$ cat src/rtl/upsampler_cfg_loader_if.sv
// Valid/ready word stream that feeds configuration words into the loader.
// The producer uses the master side and the loader uses the slave side.
interface upsampler_cfg_loader_if #(
    parameter int S_DW = 64
);
    logic            s_valid;
    logic            s_ready;
    logic [S_DW-1:0] s_data;

    modport master (output s_valid, output s_data, input s_ready);
    modport slave  (input s_valid, input s_data, output s_ready);
endinterface

$ cat src/rtl/upsampler_cfg_loader.sv
// Boot-time loader: streams words into the coefficient, vector-header and program RAMs in order,
// holds init while loading and pulses done once the core may run.
module upsampler_cfg_loader #(
    parameter int COE_AW  = 12,
    parameter int COE_DW  = 32,
    parameter int VECH_AW = 6,
    parameter int VECH_DW = 57,
    parameter int PROG_AW = 10,
    parameter int PROG_DW = 6,
    parameter int S_DW    = 64
) (
    input  logic                 clk,
    input  logic                 rst,
    input  logic                 start,
    input  logic                 abort,
    input  logic [COE_AW:0]      n_coe,
    input  logic [VECH_AW:0]     n_vech,
    input  logic [PROG_AW:0]     n_prog,
    upsampler_cfg_loader_if.slave s,
    input  logic                 en_i,
    output logic                 core_en,
    output logic                 init,
    output logic                 coe_we,
    output logic [COE_AW-1:0]    coe_addr,
    output logic [COE_DW-1:0]    coe_wdata,
    output logic                 vech_we,
    output logic [VECH_AW-1:0]   vech_addr,
    output logic [VECH_DW-1:0]   vech_wdata,
    output logic                 prog_we,
    output logic [PROG_AW-1:0]   prog_addr,
    output logic [PROG_DW-1:0]   prog_wdata,
    output logic                 busy,
    output logic                 done,
    output logic                 cfg_err
);
    localparam int MAX_AW = (COE_AW > VECH_AW) ? ((COE_AW > PROG_AW) ? COE_AW : PROG_AW)
                                               : ((VECH_AW > PROG_AW) ? VECH_AW : PROG_AW);
    localparam int CW = MAX_AW + 1;

    typedef enum logic [2:0] {S_IDLE, S_COE, S_VECH, S_PROG, S_FLUSH, S_DONE} state_t;

    state_t               state_reg, state_next;
    logic [COE_AW:0]      n_coe_reg;
    logic [VECH_AW:0]     n_vech_reg;
    logic [PROG_AW:0]     n_prog_reg;
    logic [CW-1:0]        cnt_reg, cnt_inc, sec_len;
    logic                 in_section, hs, last, oversize;
    logic                 coe_we_reg, vech_we_reg, prog_we_reg, done_reg, cfg_err_reg;
    logic [COE_AW-1:0]    coe_addr_reg;
    logic [COE_DW-1:0]    coe_wdata_reg;
    logic [VECH_AW-1:0]   vech_addr_reg;
    logic [VECH_DW-1:0]   vech_wdata_reg;
    logic [PROG_AW-1:0]   prog_addr_reg;
    logic [PROG_DW-1:0]   prog_wdata_reg;
    logic                 unused_bits;

    // A count is oversize when its MSB is set alongside any lower bit, i.e. above 2**AW.
    assign oversize = (n_coe[COE_AW]   && (n_coe[COE_AW-1:0]   != '0)) ||
                      (n_vech[VECH_AW] && (n_vech[VECH_AW-1:0] != '0)) ||
                      (n_prog[PROG_AW] && (n_prog[PROG_AW-1:0] != '0));

    assign in_section  = (state_reg == S_COE) || (state_reg == S_VECH) || (state_reg == S_PROG);
    assign hs          = in_section && s.s_valid;
    assign cnt_inc     = cnt_reg + CW'(1);
    assign last        = (cnt_inc == sec_len);
    assign unused_bits = ^s.s_data;

    always_comb begin
        sec_len = '0;
        case (state_reg)
            S_COE:   sec_len = CW'(n_coe_reg);
            S_VECH:  sec_len = CW'(n_vech_reg);
            S_PROG:  sec_len = CW'(n_prog_reg);
            default: sec_len = '0;
        endcase
    end

    always_ff @(posedge clk or posedge rst) begin
        if (rst) state_reg <= S_IDLE;
        else     state_reg <= state_next;
    end

    always_comb begin
        state_next = state_reg;
        unique case (state_reg)
            S_IDLE:
                if (start && !oversize) begin
                    if (n_coe != '0)       state_next = S_COE;
                    else if (n_vech != '0) state_next = S_VECH;
                    else if (n_prog != '0) state_next = S_PROG;
                    else                   state_next = S_DONE;
                end
            S_COE:
                if (abort) state_next = S_IDLE;
                else if (hs && last)
                    state_next = (n_vech_reg != '0) ? S_VECH :
                                 (n_prog_reg != '0) ? S_PROG : S_FLUSH;
            S_VECH:
                if (abort) state_next = S_IDLE;
                else if (hs && last) state_next = (n_prog_reg != '0) ? S_PROG : S_FLUSH;
            S_PROG:
                if (abort) state_next = S_IDLE;
                else if (hs && last) state_next = S_FLUSH;
            S_FLUSH: state_next = abort ? S_IDLE : S_DONE;
            S_DONE:  state_next = S_IDLE;
            default: state_next = S_IDLE;
        endcase
    end

    // rst is folded into core_en so the controller is gated the instant reset asserts.
    always_comb begin
        busy      = (state_reg != S_IDLE);
        init      = (state_reg != S_IDLE);
        s.s_ready = in_section;
        core_en   = en_i && (state_reg == S_IDLE) && !rst;
    end

    always_ff @(posedge clk or posedge rst) begin
        if (rst) begin
            n_coe_reg      <= '0;
            n_vech_reg     <= '0;
            n_prog_reg     <= '0;
            cnt_reg        <= '0;
            coe_we_reg     <= 1'b0;
            vech_we_reg    <= 1'b0;
            prog_we_reg    <= 1'b0;
            done_reg       <= 1'b0;
            cfg_err_reg    <= 1'b0;
            coe_addr_reg   <= '0;
            coe_wdata_reg  <= '0;
            vech_addr_reg  <= '0;
            vech_wdata_reg <= '0;
            prog_addr_reg  <= '0;
            prog_wdata_reg <= '0;
        end else begin
            coe_we_reg  <= hs && (state_reg == S_COE);
            vech_we_reg <= hs && (state_reg == S_VECH);
            prog_we_reg <= hs && (state_reg == S_PROG);
            done_reg    <= (state_reg == S_DONE) && !abort;
            if ((state_reg == S_IDLE) && start) begin
                n_coe_reg   <= n_coe;
                n_vech_reg  <= n_vech;
                n_prog_reg  <= n_prog;
                cfg_err_reg <= oversize;
            end
            // Word index restarts at 0 for every section and whenever the load ends.
            if ((state_next == S_IDLE) || (hs && last)) cnt_reg <= '0;
            else if (hs)                                cnt_reg <= cnt_inc;
            if (hs) begin
                case (state_reg)
                    S_COE: begin
                        coe_addr_reg  <= cnt_reg[COE_AW-1:0];
                        coe_wdata_reg <= s.s_data[COE_DW-1:0];
                    end
                    S_VECH: begin
                        vech_addr_reg  <= cnt_reg[VECH_AW-1:0];
                        vech_wdata_reg <= s.s_data[VECH_DW-1:0];
                    end
                    S_PROG: begin
                        prog_addr_reg  <= cnt_reg[PROG_AW-1:0];
                        prog_wdata_reg <= s.s_data[PROG_DW-1:0];
                    end
                    default: ;
                endcase
            end
        end
    end

    assign coe_we     = coe_we_reg;
    assign coe_addr   = coe_addr_reg;
    assign coe_wdata  = coe_wdata_reg;
    assign vech_we    = vech_we_reg;
    assign vech_addr  = vech_addr_reg;
    assign vech_wdata = vech_wdata_reg;
    assign prog_we    = prog_we_reg;
    assign prog_addr  = prog_addr_reg;
    assign prog_wdata = prog_wdata_reg;
    assign done       = done_reg;
    assign cfg_err    = cfg_err_reg;
endmodule

$ cat src/flat_wrapper.sv
// flat-port wrapper written by rule: the top's interface ports become plain ports
module upsampler_cfg_loader_flat 
#(
    parameter int COE_AW  = 12,
    parameter int COE_DW  = 32,
    parameter int VECH_AW = 6,
    parameter int VECH_DW = 57,
    parameter int PROG_AW = 10,
    parameter int PROG_DW = 6,
    parameter int S_DW    = 64
)
  (clk, rst, start, abort, n_coe, n_vech, n_prog, en_i, core_en, init, coe_we, coe_addr, coe_wdata, vech_we, vech_addr, vech_wdata, prog_we, prog_addr, prog_wdata, busy, done, cfg_err, s_s_valid, s_s_data, s_s_ready);
  upsampler_cfg_loader_if #(.S_DW(S_DW)) s_i ();
  input  logic clk;
  input  logic rst;
  input  logic start;
  input  logic abort;
  input  logic [COE_AW:0] n_coe;
  input  logic [VECH_AW:0] n_vech;
  input  logic [PROG_AW:0] n_prog;
  input  logic en_i;
  output logic core_en;
  output logic init;
  output logic coe_we;
  output logic [COE_AW-1:0] coe_addr;
  output logic [COE_DW-1:0] coe_wdata;
  output logic vech_we;
  output logic [VECH_AW-1:0] vech_addr;
  output logic [VECH_DW-1:0] vech_wdata;
  output logic prog_we;
  output logic [PROG_AW-1:0] prog_addr;
  output logic [PROG_DW-1:0] prog_wdata;
  output logic busy;
  output logic done;
  output logic cfg_err;
  input wire logic [$bits(s_i.s_valid)-1:0] s_s_valid;
  input wire logic [$bits(s_i.s_data)-1:0] s_s_data;
  output wire logic [$bits(s_i.s_ready)-1:0] s_s_ready;
  assign s_i.s_valid = s_s_valid;
  assign s_i.s_data = s_s_data;
  assign s_s_ready = s_i.s_ready;
  upsampler_cfg_loader #(.COE_AW(COE_AW), .COE_DW(COE_DW), .VECH_AW(VECH_AW), .VECH_DW(VECH_DW), .PROG_AW(PROG_AW), .PROG_DW(PROG_DW), .S_DW(S_DW)) u_core (.clk(clk), .rst(rst), .start(start), .abort(abort), .n_coe(n_coe), .n_vech(n_vech), .n_prog(n_prog), .s(s_i), .en_i(en_i), .core_en(core_en), .init(init), .coe_we(coe_we), .coe_addr(coe_addr), .coe_wdata(coe_wdata), .vech_we(vech_we), .vech_addr(vech_addr), .vech_wdata(vech_wdata), .prog_we(prog_we), .prog_addr(prog_addr), .prog_wdata(prog_wdata), .busy(busy), .done(done), .cfg_err(cfg_err));
endmodule
$ cat config.mk
export PLATFORM = asap7
export DESIGN_NAME = upsampler_cfg_loader_flat
export DESIGN_NICKNAME = d
export VERILOG_FILES = /design/src/rtl/upsampler_cfg_loader_if.sv /design/src/rtl/upsampler_cfg_loader.sv /design/src/flat_wrapper.sv
export SDC_FILE = /design/constraint.sdc
export NUM_CORES = 1
export LEC_CHECK = 0
export BUFFER_PORTS_ARGS = -buffer_cell BUFx2_ASAP7_75t_R
export CORE_ASPECT_RATIO = 0.9
export CORE_MARGIN = 1.2
export CORE_UTILIZATION = 55
export CORNER = TC
export CTS_CLUSTER_SIZE = 10
export DETAILED_ROUTE_END_ITERATION = 12
export MAX_ROUTING_LAYER = M5
export PLACE_DENSITY = 0.82
export SLEW_MARGIN = 0
export SYNTH_ARGS = -nofsm -noshare
export SYNTH_HDL_FRONTEND = slang
export SYNTH_SLANG_ARGS = --single-unit
export TNS_END_PERCENT = 10
$ cat constraint.sdc
# times in ps, capacitances in fF
create_clock -name clk -period 1200 [get_ports clk]
set_input_delay 60 -clock clk [delete_from_list [all_inputs] [get_ports clk]]
set_output_delay 60 -clock clk [all_outputs]
set_load 2 [all_outputs]
# ---- After elaboration in Yosys (flattened, before gate mapping)
# Index checks and enable logic that the tools add are counted.
dict set report classes {
  n_reduce_logical 36
  n_eq_ne 6
  n_mux 17
  n_addsub 1
}
# operator count
set ops {}
lappend ops {{3-bit two-way mux} 13}
lappend ops {{13-bit one-hot mux with 3 select lines} 1}
lappend ops {{13-bit two-way mux} 2}
lappend ops {{11-bit nonzero test} 2}
lappend ops {{3-bit one-hot mux with 5 select lines} 1}
lappend ops {{7-bit nonzero test} 2}
lappend ops {{13-bit by 1-bit adder with 13-bit output, second input constant} 1}
lappend ops {{13-bit == test} 1}
lappend ops {{1-bit logical AND} 13}
lappend ops {{13-bit nonzero test} 1}
lappend ops {{12-bit nonzero test} 1}
lappend ops {{10-bit nonzero test} 1}
lappend ops {{3-bit by 2-bit == test with 1-bit output, second input constant} 2}
lappend ops {{3-bit == test, second input constant} 2}
lappend ops {{3-bit logical NOT} 2}
lappend ops {{2-bit AND reduction} 3}
lappend ops {{6-bit nonzero test} 1}
lappend ops {{1-bit logical OR} 5}
lappend ops {{3-bit by 1-bit == test with 1-bit output, second input constant} 1}
lappend ops {{1-bit logical NOT} 3}
lappend ops {{3-bit nonzero test} 1}
lappend ops {{2-bit nonzero test} 1}
dict set report totals {
  ff_bits 175
  wordCells 76
  out_inout_bits 132
}

# ---- Depth between registers and ports, before layout
dict set report logic_depth {
  word_depth 11
  mapped_depth 14
}

# ---- Worst setup path before layout
# Ideal clock, no wire load.
dict set report synth_path {
  kind {input to output}
  start {in rst}
  end {out core_en}
  required_time_ps 1140.0
  arrival_ps 696.6
  path_slack_ps 443.4
  n_path_buf 0
  cell_stages 2
  path_cell_list {INVx1 AND3x1}
}
dict set report synth_between {
  elab_chain_cells 2
}
# element line_no
set synth_lines {}
lappend synth_lines {{start, declared} flat_wrapper.sv:15} ;# input logic rst;
lappend synth_lines {{1-bit logical NOT (no source line)} --}
lappend synth_lines {{1-bit logical AND} upsampler_cfg_loader.sv:115} ;# core_en = en_i && (state_reg == S_IDLE) && !rst;
lappend synth_lines {{end, declared} flat_wrapper.sv:22} ;# output logic core_en;
# Every way passes these cells.

# ---- Worst setup path in the final report
dict set report layout_path {
  start {reg u_core.state_reg[0]}
  end {reg u_core.coe_addr_reg[9], in the netlist u_core.coe_addr[9]}
}
dict set report layout_between {
  elab_chain_cells 5
  word_cells_on_any_way 7
  classes_between {eq/ne (3); reduce/logical (4)}
}
# element line_no
set layout_lines {}
lappend layout_lines {{start, declared} upsampler_cfg_loader.sv:42} ;# state_t state_reg, state_next;
lappend layout_lines {{start signal, assigned} upsampler_cfg_loader.sv:80} ;# else state_reg <= state_next;
lappend layout_lines {{3-bit by 1-bit == test with 1-bit output or 3-bit by 2-bit == test with 1-bit output (tied branches)} {upsampler_cfg_loader.sv:62, upsampler_cfg_loader.sv:150}}
lappend layout_lines {{1-bit logical OR (2 in series)} upsampler_cfg_loader.sv:62} ;# assign in_section = (state_reg == S_COE) || (state_reg == S_VECH) || (state_reg == S_PROG);
lappend layout_lines {{1-bit logical AND} upsampler_cfg_loader.sv:63} ;# assign hs = in_section && s.s_valid;
lappend layout_lines {{2-bit AND reduction (no source line) (*)} --}
lappend layout_lines {{end signal, assigned} upsampler_cfg_loader.sv:152} ;# coe_addr_reg <= cnt_reg[COE_AW-1:0];
lappend layout_lines {{end, declared} upsampler_cfg_loader.sv:49} ;# logic [COE_AW-1:0] coe_addr_reg;
# Every way passes the cells marked *; elsewhere a longest branch is shown, timed or not.
# A chain may end at the register's enable or synchronous reset.

==> impl_metrics.ini <==
[sta]
tightest_slew_ps = 298.3
clock_skew_ps = 7.085
timing.setup.tns_ps = 0
fin_crit_ps = 603.9
whs_ps = 3.389
rsz0062_at_grt = no
finalHoldViolCount = 0
setup_viol_count_final = 0
maxSlewViolCount = 0
min_period_over_period = 0.5033
slew_headroom = 0.06779
fmax_ghz = 1.656

[global_route]
grt_pass1_vias = 8666
globalRouteOverflowTotal = 0
grt_first_pass_wirelength_mm = 4.477
grt_use_total = 0.1438
grt_max_degree = 93

[critical_path]
crit_end = u_core.coe_addr[9]$_DFFE_PP0P_
critPathRequiredTime_ps = 1265
critical_path.endpoint_type = register
cp-startpoint = u_core.state_reg[0]$_DFF_PP0_
cp-start-kind = register
cp_max_fo = 57
rr_startpoint = u_core.state_reg[0]$_DFF_PP0_
regToRegSetupSlack_ps = 596
critPathKind = register to register
reg2regPathDepth = 6
r2r_end = u_core.coe_addr[9]$_DFFE_PP0P_
worstPathArrival_ps = 669

[synthesis]
synth_top_area_cell = DFFASRHQNx1
synthDistinctLibCells = 38
netlist_top_cells_area = DFFASRHQNx1 51%, OA21x2 13%, OR2x2 6.0%, INVx1 5.4%, NAND2x1 4.1%
yosys.area.top_type_share = 0.5131
synthCells = 905
synthFlopType = DFFASRHQNx1
avgSynthCellArea_um2 = 0.1429
ys_seq_elements = 175
syn_area_um2 = 129.3
yosys_warnings = 1
ys_async_sr_fraction = 1.000
ys_top_cells_by_count = 175 x DFFASRHQNx1, 169 x OA21x2, 161 x INVx1
yosysMostFrequentCell = DFFASRHQNx1
yosysSeqAreaShare = 0.5131

[cts]
clock_path_buffers = 2
clk_latency_ps = 87
post-cts-setup-buffers = 0
cts_buffers = 17
path_clk_slew_ps = 18
clockRootBuffer = BUFx4
clock-sinks = 175
cts_tree = done
h-tree-depth = 4

[floorplanning]
fp.dieH_um = 16.95
die_w_um = 18.56
core_area_um2 = 230.3
io_pins = 233
std_cell_rows = 53
die_area_um2 = 314.5
start_util = 0.5615

[cells_and_area]
largest_reg_flops = 57
final_cell_count_no_fill = 1428
register_area_um2 = 66.34
fillers = 1186
final_nets = 1410
diodes = 0
drive_above_1_share = 0.4554
synthToLayoutAreaGrowth_pct = 24.41
multi_input_area_um2 = 51.38
final_area_um2 = 160.9

[pwr]
powerDensity_nw_per_um2 = 4953
leakage_nw = 120.0
ir_drop_uv = 2627

[route]
drt_wl_total_mm = 2.904
m4WireLength_um = 367
wl_per_cell_um = 2.034
ant_nets = 0
drc = 0
wl_m3_mm = 1.396
drt-initial-drc-count = 238
drt-pass1-iter-count = 4
vias = 9640
drt-m2-wl_mm = 1.011
viasPerCell = 6.751

[placement]
dpl.cell_count = 1360
portBuffers = 225
placed_area_um2 = 152.6
dp_hpwl_mm = 2.080
routabilityCongestion = 0.6436

[run_status]
status = finished clean

[worst_hold_path]
worstHoldStart = n_vech[6]
hold_path_class = input port to register

[run]
maxCapViolCount = 0
==> metal layers <==
metal  part of all wire  track usage  up-vias
M3                 0.48       0.2209      713
M2                 0.35       0.2598     5258
M5                0.044      0.03026        0
M6                    0            -        0
M4                 0.13      0.03164      148
M7                    0            -        -
M1                    -            -     3521
==> metrics by stage <==
stage / worst slack [ps] / total power [mW] / util
floorplan: 443.4 / 0.5530 / -
global placement: 628.9 / 0.6464 / 0.6625
detailed placement: 626.3 / 0.6508 / 0.6625
CTS: 625.2 / 0.7985 / 0.6982
global route: 574.1 / 0.8231 / 0.6986
finish: 596.1 / 0.7967 / 0.6986
==> where the power goes <==
group | internal [mW] | switching (mW) | leakage [nW] | total, mW
logic | 0.175 | 0.179 | 82.0 | 0.354
clock network | 0.0705 | 0.0762 | 7.62 | 0.147
registers | 0.266 | 0.0298 | 30.3 | 0.296
==> area by class of cell <==
class | instances | share of cell area
tie | 175 | 0.04758
inverter | 161 | 0.04423
clock buffer | 18 | 0.02221
sequential | 175 | 0.4124
tap | 106 | 0.01922
timing repair buffer | 267 | 0.1219
clock inverter | 14 | 0.01305
multi-input combinational | 512 | 0.3194
==> timing repair <==
| action | 4_1_cts | 5_1_grt |
|---|---|---|
| endpoints found under the hold margin | 62 | 1 |
| hold buffers | 35 | 1 |
| resized for setup | 0 | 0 |
==> kinds of logic after synthesis <==
logic type / Yosys count / share of synthesized area
buffers and inverters: 217 / 0.08920
AND/OR/NAND/NOR: 252 / 0.1777
other: 1 / 0.0003383
XOR/XNOR: 15 / 0.01894
flip-flops: 175 / 0.5131
AO/OA/AOI/OAI: 245 / 0.2007
==> worst min path at each step <==
stage / endpoint / slack [ps] / cells past startpoint
finish: u_core.n_vech_reg[6]$_DFFE_PP0P_ / 3 / 2
global route: u_core.n_vech_reg[6]$_DFFE_PP0P_ / 0.1 / 2
global placement: u_core.cfg_err$_DFFE_PP0P_ / 59 / 1
floorplan: u_core.cfg_err$_DFFE_PP0P_ / 56 / 1
CTS: u_core.prog_wdata[4]$_DFFE_PP0P_ / 0.1 / 2
detailed placement: u_core.cfg_err$_DFFE_PP0P_ / 59 / 1
==> critical path: stages, from the launching register on <==
cell	delay, ps
DFFASRHQNx1	102
INVx1	49
NAND2x1	47
OR3x1	122
INVx2	140
NAND2x1	44
OA21x2	28
==> layout by cell type (no fill, tap or decap), types with 17 or more instances in the layout <==
| cell | Yosys | layout |
|---|---|---|
| OA21x2 | 169 | 169 |
| INVx1 | 161 | 158 |
| OR2x2 | 89 | 89 |
| TIEHIx1 | 1 | 175 |
| NOR2x1 | 24 | 24 |
| DFFASRHQNx1 | 175 | 175 |
| BUFx10 | 0 | 17 |
| AND2x2 | 17 | 17 |
| AO21x1 | 35 | 35 |
| BUFx2 | 48 | 261 |
| NAND2x1 | 60 | 60 |
| AND3x1 | 17 | 17 |
No activity file was read; power rests on OpenSTA's default activity.
